## config.mk

```make
export PLATFORM = asap7
export DESIGN_NAME = multicycle_adder
export DESIGN_NICKNAME = d
export VERILOG_FILES = /design/src/rtl/multicycle_adder.sv
export SDC_FILE = /design/constraint.sdc
export NUM_CORES = 1
export LEC_CHECK = 0
export BUFFER_PORTS_ARGS = -buffer_cell BUFx2_ASAP7_75t_R
export CAP_MARGIN = 20
export CORE_ASPECT_RATIO = 0.8
export CORE_MARGIN = 2.5
export CORE_UTILIZATION = 58
export CORNER = BC
export CTS_BUF_LIST = BUFx4_ASAP7_75t_R BUFx8_ASAP7_75t_R BUFx16f_ASAP7_75t_R
export DETAILED_ROUTE_END_ITERATION = 8
export PLACE_DENSITY = 0.78
export SYNTH_ARGS = -nofsm -noshare
export SYNTH_HDL_FRONTEND = slang
export SYNTH_SLANG_ARGS = --single-unit
```

## constraint.sdc

```tcl
# times in ps, capacitances in fF
create_clock -name CLK -period 350 [get_ports CLK]
set_clock_uncertainty 15 [all_clocks]
set_input_delay 0 -clock CLK [delete_from_list [all_inputs] [get_ports CLK]]
set_output_delay 0 -clock CLK [all_outputs]
set_load 2 [all_outputs]
```

## src/rtl/multicycle_adder.sv

```systemverilog
// rtl/multicycle_adder.sv - chunk-serial ripple adder/subtractor, CHUNK bits per cycle
module multicycle_adder #(
    parameter int WIDTH = 16,
    parameter int CHUNK = 4
) (
    input  logic             CLK,
    input  logic             RST,
    input  logic             START,
    input  logic             MODE,
    input  logic [WIDTH-1:0] X,
    input  logic [WIDTH-1:0] Y,
    input  logic             CARRY_IN,
    output logic             BUSY,
    output logic             DONE,
    output logic [WIDTH-1:0] SUM,
    output logic             CARRY_OUT,
    output logic             OVERFLOW
);

    localparam int N  = WIDTH / CHUNK;
    localparam int CW = (N > 1) ? $clog2(N) : 1;
    localparam logic [CW-1:0] LAST = CW'(N - 1);

    typedef enum logic {IDLE, RUN} state_t;

    state_t           state;
    state_t           state_next;
    logic [CW-1:0]    cnt;
    logic [WIDTH-1:0] op_a;
    logic [WIDTH-1:0] op_b;
    logic [WIDTH-1:0] acc;
    logic             carry;

    logic             accept;
    logic             last;
    int unsigned      chunk_base;
    logic [CHUNK-1:0] a_chunk;
    logic [CHUNK-1:0] b_chunk;
    logic [CHUNK:0]   chunk_full;
    logic             msb_cin;
    logic [WIDTH-1:0] result;

    // State register
    always_ff @(posedge CLK or posedge RST) begin
        if (RST) state <= IDLE;
        else     state <= state_next;
    end

    // Next state: leave IDLE on START, return after the last chunk
    always_comb begin
        state_next = state;
        accept     = 1'b0;
        last       = (cnt == LAST);
        case (state)
            IDLE: if (START) begin
                accept     = 1'b1;
                state_next = RUN;
            end
            RUN: if (last) state_next = IDLE;
            default: state_next = IDLE;
        endcase
    end

    assign BUSY = (state == RUN);

    // One chunk of ripple-carry addition; result merges it with earlier chunks
    always_comb begin
        chunk_base = int'(cnt) * CHUNK;
        a_chunk    = op_a[chunk_base +: CHUNK];
        b_chunk    = op_b[chunk_base +: CHUNK];
        chunk_full = {1'b0, a_chunk} + {1'b0, b_chunk} + {{CHUNK{1'b0}}, carry};
        // carry into the chunk's top bit recovered from its sum bit
        msb_cin    = chunk_full[CHUNK-1] ^ a_chunk[CHUNK-1] ^ b_chunk[CHUNK-1];
        result     = acc;
        result[chunk_base +: CHUNK] = chunk_full[CHUNK-1:0];
    end

    // Operand latch, chunk stepping and result publication at the final chunk
    always_ff @(posedge CLK or posedge RST) begin
        if (RST) begin
            cnt       <= '0;
            op_a      <= '0;
            op_b      <= '0;
            acc       <= '0;
            carry     <= 1'b0;
            DONE      <= 1'b0;
            SUM       <= '0;
            CARRY_OUT <= 1'b0;
            OVERFLOW  <= 1'b0;
        end else begin
            DONE <= 1'b0;
            if (accept) begin
                cnt   <= '0;
                op_a  <= X;
                op_b  <= MODE ? ~Y : Y;
                carry <= MODE ? 1'b1 : CARRY_IN;
                acc   <= '0;
            end else if (state == RUN) begin
                acc   <= result;
                carry <= chunk_full[CHUNK];
                if (last) begin
                    cnt       <= '0;
                    DONE      <= 1'b1;
                    SUM       <= result;
                    CARRY_OUT <= chunk_full[CHUNK];
                    OVERFLOW  <= msb_cin ^ chunk_full[CHUNK];
                end else begin
                    cnt <= cnt + 1'b1;
                end
            end
        end
    end

endmodule

```

======== After elaboration in Yosys (flattened, before gate mapping) ========
Index checks and enable logic that the tools add are counted.
storage, ports and cells
  logic and storage cells ................. 44
  input bits .............................. 37
  flip-flop bits (word level) ............. 71
operators by class
  muxes and demuxes ....................... 17
  equality and inequality tests ........... 1
  bitwise gates (word level) .............. 6
  add/subtract/negate cells ............... 4
  reduce and logical (&&, ||, !) cells .... 2
  shifts and indexed selects .............. 4
operators with widths
  operator                                                                  count
  16-bit two-way mux                                                        3
  4-bit negation with 34-bit output                                         1
  4-bit by 34-bit variable shift with 16-bit output (first input constant)  1
  4-bit by 34-bit indexed part select with 16-bit output                    1
  16-bit by 5-bit indexed part select with 4-bit output                     2
  16-bit bitwise mux                                                        1
  16-bit inverter                                                           1
  1-bit two-way mux                                                         9
  2-bit two-way mux                                                         3
  4-bit by 4-bit adder with 5-bit output                                    1
  5-bit by 1-bit adder with 5-bit output                                    1
  3-bit AND reduction                                                       1
  1-bit bitwise XOR                                                         3
  2-bit by 1-bit adder with 2-bit output (second input constant)            1
  2-bit equality test (second input constant)                               1
  1-bit inverter                                                            2
  1-bit one-hot mux with 2 select lines                                     1
  2-bit nonzero test                                                        1

======== Logic depth before layout (Yosys ltp) ========
Gate-level depths: netlist of the first run.
  depth after elaboration ................. 7
  depth in mapped cells ................... 12

======== Worst setup path after synthesis of the first run ========
OpenSTA, ideal clock, no wires.
  path type ............................... reg-to-reg
  from .................................... register cnt[0]
  to ...................................... register acc[9]
  path slack .............................. 17.8 ps
  arrival ................................. 301.9 ps
  data required time ...................... 319.8 ps
  cell stages (with the launch flop) ...... 12
  period minus slack after synthesis ...... 332.2 ps
  path through ............................ DFFASRHQNx1 > BUFx2 > BUFx2 > NAND2x1 > OA211x2 > AO21x1 > FAx1 > INVx1 > FAx1 > AND3x1 > AO21x1 > OAI21x1
between the ends
  cells in the longest elaborated chain, start to end .. 7
ends and longest elaborated chain
  element                                                                   RTL line  source
  start, declared                                                           28        logic [CW-1:0] cnt;
  start signal, assigned                                                    108       cnt <= cnt + 1'b1;
  16-bit by 5-bit indexed part select with 4-bit output (on tied branches)  69, 70
  4-bit by 4-bit adder with 5-bit output                                    71        chunk_full = {1'b0, a_chunk} + {1'b0, b_chunk} + {{CHUNK{1'b0}}, carry};
  5-bit by 1-bit adder with 5-bit output                                    71
  4-bit by 34-bit indexed part select with 16-bit output                    75        result[chunk_base +: CHUNK] = chunk_full[CHUNK-1:0];
  16-bit bitwise mux *                                                      75
  16-bit two-way mux *                                                      98        end else if (state == RUN) begin
  16-bit two-way mux *                                                      92        if (accept) begin
  end signal, assigned                                                      99        acc <= result;
  end, declared                                                             31        logic [WIDTH-1:0] acc;
Every way passes the cells marked *; elsewhere a longest branch is shown, timed or not. The select of a mux whose other input is x is not followed.
A chain may end at the register's enable or synchronous reset.

======== Worst setup path in the final report of the first run ========
Same ends and word-level chain as after synthesis.

==> impl_results.md, run 1 <==
* Result of the run: finished, final reports clean
* Dominant synthesized flop cell: DFFASRHQNx1_ASAP7_75t_R
* Synth top area share at 48.1%
* Portion of total power attributed to combinational logic at roughly 60%
* Path category of the worst min-delay check: in -> reg
* Final setup TNS at 0 ps
* Number of cells upsized or downsized after cts at 0
* Hold Crit Depth at 6
* Leftover overflow at the end of global routing at 0
* Data required time at the worst endpoint at between 300 and 400 ps
* Mean instance size in the synthesized netlist at around 0.16 µm²
* Async set-reset flop share out of synthesis at 100%
* Final period util at about 90%
* Clock insertion delay at the later pin of the skew report at ~48 ps
* Top post-synthesis cells by count: DFFASRHQNx1_ASAP7_75t_R, NAND2x1_ASAP7_75t_R, OA21x2_ASAP7_75t_R
* Area added between synthesis and finish at 37.2%
* Top post-synthesis cells by area: DFFASRHQNx1_ASAP7_75t_R, OA21x2_ASAP7_75t_R, NAND2x1_ASAP7_75t_R, XOR2x2_ASAP7_75t_R, AO211x2_ASAP7_75t_R
* Largest net degree at the start of global routing at around 70
* Number of port buffers at 56
* Remaining antenna violation count after routing at 0
* Category of the worst setup path capture point: flop
* Classification of the worst setup path: reg -> reg
* Detailed-routing iteration count for the pre-antenna-repair pass at 4
* Share of layout cells above drive strength 1 at between 50% and 60%
* Number of placement rows at 30
* Clock share of power at a little under a tenth
* Cell leakage power at roughly 0.037 µW
* Number of primary I/O pins at 57
* Power share of the sequential group at 30.3%
* Peak supply drop at 14.7 mV
* Detailed placer's ending HPWL at approximately 800 µm
* Cell-internal power at 1190 µW
* Placed Instances at between 500 and 600
* Global-route usage over all layers at 6.68%
* Mean routed wirelength per cell at 1.97 µm
* Non-Filler Instances at between 600 and 700
* Cell count after synthesis at 340
* CTS tree: done
* Yosys reg bits at 67
* Final hold violation count at 0
* Nets at roughly 640
* Unique masters post-synth at 29
* Number of slew-limit violations in the final report at 0
* Post-detailed-route DRC marker count at 0
* Fill cell total of the finished layout at 346
* Via Count at ~4,300
* Arrival time at the worst endpoint at 334 ps
* CTS H-tree depth at 3
* Count of yosys warnings during synthesis at 1
* Final setup violation count at 0
* Max_slew headroom at 29.6%
* Syn Std Cell Area at ~53 µm²
* Placer Congestion at between 0.5 and 0.6
* Initial core utilization at approximately three fifths
* Wire length of the first global-routing pass at 1830 µm
* Power per unit of standard cell area at between 20,000 and 30,000 mW/mm²
* Root cell of the clock tree: BUFx4_ASAP7_75t_R
* Vias in the first global route at about 3,700
* Register-to-Register Path Depth at 10
* Final wirelength at around 1300 µm
* Die Span X at around 16 µm
* Sink Count at 67
* Core area at ~86 µm²
* Cell type contributing the most total cell area after synthesis: DFFASRHQNx1_ASAP7_75t_R
* Full die area at approximately 210 µm²
* Net Switching at 836 µW
* Unrepaired setup endpoints after global routing: no
* Diode insertion count for antenna repair at 0
* Tightest Pin Transition at about 230 ps
* Height of the die at between 10 and 15 µm
* Iteration-0 DRC Markers at about 170
* Clk buf depth at 2
* Critical path launch point type: flop
* Worst-path clk slew at about 17 ps
* Dominant cell by count in the synthesized netlist: DFFASRHQNx1_ASAP7_75t_R
* Max-cap violation count at 0
* Switching Share at about two fifths
* Number of buffers inserted during clock tree synthesis at 9
* Proportion of synthesized chip area in sequential cells at between 40% and 50%
* Vias/cell at between 6 and 7
* Largest fanout on the critical path at 14
* Maximum operating frequency at 3180 MHz
* Post-layout min period at roughly 310 ps
[power by group through the flow]
| stage | clock network, µW | registers, µW | logic (µW) |
|---|---|---|---|
| after CTS | 191 | 610 | 1180 |
| after floorplan | 0 | 597 | 956 |
| final | 192 | 616 | 1220 |
| after global placement | 0 | 617 | 1080 |
| after global routing | 199 | 621 | 1270 |
| after detailed placement | 0 | 618 | 1100 |
[path summary, 6_finish.rpt]
kind / slack, ps / startpoint / endpoint
max in group asynchronous: 265 / RST / op_b[8]
worst min register to register: 25 / acc[7] / acc[7]
min in group asynchronous: 6 / RST / op_b[12]
worst max-delay path: 36 / cnt[0] / acc[9]
worst max register to register: 36 / cnt[0] / acc[9]
worst min-delay path: 3 / Y[5] / op_b[5]
[kinds of logic after synthesis]
family	after synthesis	share of synthesized area (%)
DFF	67	48.1
and+or+nand+nor	91	15.1
xor gates and xnor gates	19	5.77
AOI/OAI and AO/OA	102	23.7
adders and majority gates	3	1.02
other	1	0.0829
buffers and inverters	57	6.22
[cell type report]
class / count / area [µm²] / area share (%)
Sequential cell: 67 / 25.4 / 35.1
Clock inverter: 6 / 0.496 / 0.685
Clock buffer: 10 / 1.02 / 1.41
Multi-Input combinational cell: 215 / 24.1 / 33.2
Timing Repair Buffer: 205 / 15.1 / 20.8
Tie cell: 67 / 2.93 / 4.05
Inverter: 37 / 1.66 / 2.30
Tap cell: 60 / 1.75 / 2.42
[timing repair]
action                                 4_1_cts  5_1_grt
setup buffers                                0        1
hold buffers                               108       31
endpoints found under the hold margin      115       48
setup endpoints to repair                    0        1
[stage by stage]
stage	util [%]	worst slack (ps)	power, µW	instance area (µm²)	hold slack (ps)
global placement	70.8	29.6	1700	60.7	1.39
global route	84.5	30.3	2090	72.4	2.33
finish	84.5	35.7	2030	72.4	3.25
detailed placement	70.8	24.1	1720	60.7	1.47
CTS	81.7	8.27	1980	70.1	-15.1
floorplan	-	17.8	1550	55.7	-10.1
[cell usage in the layout (no fill, tap or decap), types with 7 or more instances in the layout]
master and count:
NAND2x1_ASAP7_75t_R 55, INVx1_ASAP7_75t_R 34, TIEHIx1_ASAP7_75t_R 67, BUFx3_ASAP7_75t_R 10, DFFASRHQNx1_ASAP7_75t_R 67, OA211x2_ASAP7_75t_R 9, AO21x1_ASAP7_75t_R 11, BUFx4_ASAP7_75t_R 10
XOR2x2_ASAP7_75t_R 14, BUFx2_ASAP7_75t_R 195, AND2x2_ASAP7_75t_R 15, OA21x2_ASAP7_75t_R 48, OAI22x1_ASAP7_75t_R 9, AO211x2_ASAP7_75t_R 8, OAI21x1_ASAP7_75t_R 7, OR3x1_ASAP7_75t_R 9
[critical path, cell delays in order (launching register included)]
cell                     delay [ps]
DFFASRHQNx1_ASAP7_75t_R          77
INVx2_ASAP7_75t_R                29
OAI21x1_ASAP7_75t_R              10
AO21x1_ASAP7_75t_R               20
FAx1_ASAP7_75t_R                 26
INVx1_ASAP7_75t_R                16
FAx1_ASAP7_75t_R                 45
AND3x1_ASAP7_75t_R               20
AO21x1_ASAP7_75t_R               17
OAI21x1_ASAP7_75t_R               9
BUFx2_ASAP7_75t_R                15
[registers in the layout, indices dropped and copies added (netlist names), 2 cells and up]
name  flops
SUM      16
acc      12
cnt       2
op_a     16
op_b     16
[metal layers]
metal  share of wire (%)  routed length (µm)  GRT usage, %
M7                     0                   0             0
M6                     0                   0             0
M4                    12                 157          2.38
M5                   3.3                  44          2.11
M3                    51                 665          13.4
M2                    34                 446          14.5
No activity file was read; power rests on OpenSTA's default activity.
==> inputs of run 2 (changes only) <==
Settings changed: ABC_AREA from default to 1, CORE_MARGIN 2.5 to default.
==> run 2 against run 1 <==
Net effect:
- the run now ends with hold timing unresolved
- routed wire length down 11%
- clock power about the same
- total power down 4.0%
- sequential share of layout area up 0.17 points
- final area down 0.48%
- fmax down 7.8%
- synthesized cell count up 7.4%
- clock-buffer cell count unchanged
- sequential power down 4.9%
==> impl_results.md, run 2 <==
* Placed Instances at ~540
* Post-detailed-route DRC marker count at 0
* Arrival time at the worst endpoint at between 300 and 400 ps
* Violated checks: hold timing
* Hold bufs inserted after CTS at between 100 and 150
* Count of yosys warnings during synthesis at 1
* Iteration-0 DRC Markers at 119
* Mean routed wirelength per cell at ~1.7 µm
* Number of cells upsized or downsized after cts at 0
* Initial core utilization at 59.6%
* Multi-input gate area in the final layout at 23.8 µm²
* Cell type contributing the most total cell area after synthesis: DFFASRHQNx1_ASAP7_75t_R
* Number of primary I/O pins at 57
* Data required time at the worst endpoint at about 370 ps
* Leading cell types in the layout, fill and taps excluded: BUFx2_ASAP7_75t_R, DFFASRHQNx1_ASAP7_75t_R, TIEHIx1_ASAP7_75t_R, NOR2x1_ASAP7_75t_R, AO21x1_ASAP7_75t_R
* Power per unit of standard cell area at 27,100 mW/mm²
* Sequential cell area in the final layout at about 25 µm²
* Unique masters post-synth at 28
* Maximum operating frequency at 2930 MHz
* Placer Congestion at 0.577
* Leftover overflow at the end of global routing at 0
* Post-layout min period at approximately 340 ps
* Result of the run: complete, but fails checks
* Path category of the worst min-delay check: in -> async
* Startpoint of the worst register-to-register path: cnt[0]
* Routed length on M2 at about 400 µm
* Synth top area share at 47.6%
* Tightest Pin Transition at 225 ps
* Final hold violation count at 7
* Async set-reset flop share out of synthesis at 100%
* Yosys reg bits at 67
* CTS tree: done
* Top delay family on crit path: simple AND/OR/NAND/NOR gates
* Cell-internal power at roughly 1100 µW
* Capturing point of the worst reg2reg path: SUM[1]
* Wire length of the first global-routing pass at 1820 µm
* Fill cell total of the finished layout at 386
* Vias/cell at between 6 and 7
* Top post-synthesis cells by count: DFFASRHQNx1_ASAP7_75t_R, NOR2x1_ASAP7_75t_R, AO21x1_ASAP7_75t_R
* Number of setup buffers added after CTS at 0
* Category of the worst setup path capture point: flop
* Clock insertion delay at the later pin of the skew report at approximately 47 ps
* Dominant cell by count in the synthesized netlist: DFFASRHQNx1_ASAP7_75t_R
* Diode insertion count for antenna repair at 0
* Peak supply drop at between 10 and 15 mV
* Vias in the first global route at between 3,000 and 4,000
* Non-Filler Instances at approximately 700
* Nets at 656
* Top post-synthesis cells by area: DFFASRHQNx1_ASAP7_75t_R, NOR2x1_ASAP7_75t_R, AO21x1_ASAP7_75t_R, XOR2x2_ASAP7_75t_R, INVx1_ASAP7_75t_R
* Cell leakage power at 0.0346 µW
* Mean instance size in the synthesized netlist at between 0.1 and 0.15 µm²
* Most common cell after layout, fill and taps aside: BUFx2_ASAP7_75t_R
* Net Switching at between 800 and 900 µW
* Largest net degree at the start of global routing at roughly 70
* Largest stage delay on the critical path at about 74 ps
* Cell chain of the critical path: AND2x2, INVx1, OAI22x1, AO221x1, FAx1, INVx1, FAx1, NAND2x1, AND3x1, AO21x1
* Number of buffer and inverter stages on the critical path at 2
* Clock share of power at around 9.9%
* Cell count after synthesis at about 370
* R2R Setup Slk at just over 9 ps
* Root cell of the clock tree: BUFx4_ASAP7_75t_R
* Worst-path clk slew at ~19 ps
* Clk buf depth at 2
* Max_slew headroom at around 30%
* Area added between synthesis and finish at 35.1%
* Number of logic stages on the critical path including buffering at 10
* Via Count at ~4,200
* Number of slew-limit violations in the final report at 0
* Dominant synthesized flop cell: DFFASRHQNx1_ASAP7_75t_R
* Global-route usage over all layers at approximately a tenth
* Critical path launch point type: flop
* Largest fanout on the critical path at 7
* Core area at between 80 and 90 µm²
* Number of port buffers at 56
* Syn Std Cell Area at ~53 µm²
* Max-cap violation count at 0
* Sink Count at 67
* Final setup violation count at 0
* Number of placement rows at 31
* Final setup TNS at 0 ps
* Register-to-Register Path Depth at 10
* Power share of the sequential group at between 30% and 40%
* Height of the die at approximately 11 µm
* Registers with the most flip-flops: SUM: 16 flops, op_a: 16 flops, op_b: 16 flops
* Detailed placer's ending HPWL at 694 µm
* Switching Share at roughly 44%
* Classification of the worst setup path: reg -> reg
* Number of buffers inserted during clock tree synthesis at 9
* Final wirelength at between 1000 and 1500 µm
* Final period util at between 90% and 100%
* M3 Wirelength at between 600 and 700 µm
* Full die area at 135 µm²
* CTS H-tree depth at 3
* Die Span X at ~13 µm
* Worst Hold Slack at -5.38 ps
* Share of layout cells above drive strength 1 at 41.5%
* Detailed-routing iteration count for the pre-antenna-repair pass at 4
* Cell type of the slowest stage on the worst timing path: DFFASRHQNx1_ASAP7_75t_R
* Remaining antenna violation count after routing at 0
* Portion of total power attributed to combinational logic at 60.0%
* Proportion of synthesized chip area in sequential cells at 47.6%
* M4 WL post-DR at 126 µm
run 2: worst max-delay path by stage:
stage | startpoint | slack, ps | to
floorplan | cnt[1] | 10 | SUM[1]
global placement | cnt[0] | 20 | SUM[1]
detailed placement | cnt[0] | 12 | SUM[1]
CTS | cnt[0] | 9 | SUM[1]
global route | cnt[0] | -0.2 | SUM[1]
finish | cnt[0] | 9 | SUM[1]
run 2: cells by family after synthesis:
kind of cell / after synthesis / share of synthesized area (%)
flops: 67 / 47.6
xor+xnor: 20 / 6.01
buf+inv: 69 / 7.76
other cells: 1 / 0.0820
simple gates: 103 / 17.9
fa+ha+maj: 2 / 0.765
compound gates: 103 / 19.9
run 2: area by class of cell:
type                       instances  share of cell area, %
clock buffer                      10                   1.42
multi-input combinational        228                   33.0
tie                               67                   4.07
inverter                          50                   3.22
clock inverter                     6                  0.688
timing repair buffer             194                   19.9
sequential                        67                   35.2
tap                               62                   2.51
run 2: metal layers:
metal / up-vias / track usage, % / part of all wire [%]
M1: 1598 / - / -
M2: 2259 / 24.4 / 34
M7: - / 0 / 0
M3: 310 / 21.3 / 52
M6: 0 / 0 / 0
M5: 0 / 3.08 / 3.3
M4: 45 / 2.62 / 11
run 2: metrics by stage:
| stage | hold slack (ps) | total power (µW) | util [%] | cell area (µm²) | worst slack (ps) |
|---|---|---|---|---|---|
| after floorplan | -12.1 | 1540 | - | 56.2 | 9.70 |
| after CTS | -15.6 | 1930 | 79.2 | 70.9 | 9.31 |
| after global placement | -0.346 | 1660 | 68.3 | 61.1 | 20.2 |
| after detailed placement | -0.0857 | 1670 | 68.3 | 61.1 | 12.2 |
| final | -5.38 | 1950 | 80.5 | 72.1 | 9.17 |
| after global routing | 0.527 | 2010 | 80.5 | 72.1 | -0.159 |
run 2: power groups by stage:
stage	Combinational (µW)	Sequential, µW	Clock, µW
2_1_floorplan	965	576	0
3_3_place_gp	1070	590	0
3_5_place_dp	1080	591	0
4_1_cts	1150	584	192
5_1_grt	1220	592	202
6_report	1170	586	193
run 2: worst register-to-register path, stage delays in order, from the launching register on:
cell,delay (ps)
DFFASRHQNx1_ASAP7_75t_R,74
AND2x2_ASAP7_75t_R,37
INVx1_ASAP7_75t_R,16
OAI22x1_ASAP7_75t_R,11
AO221x1_ASAP7_75t_R,27
FAx1_ASAP7_75t_R,17
INVx1_ASAP7_75t_R,14
FAx1_ASAP7_75t_R,59
NAND2x1_ASAP7_75t_R,24
AND3x1_ASAP7_75t_R,22
AO21x1_ASAP7_75t_R,12
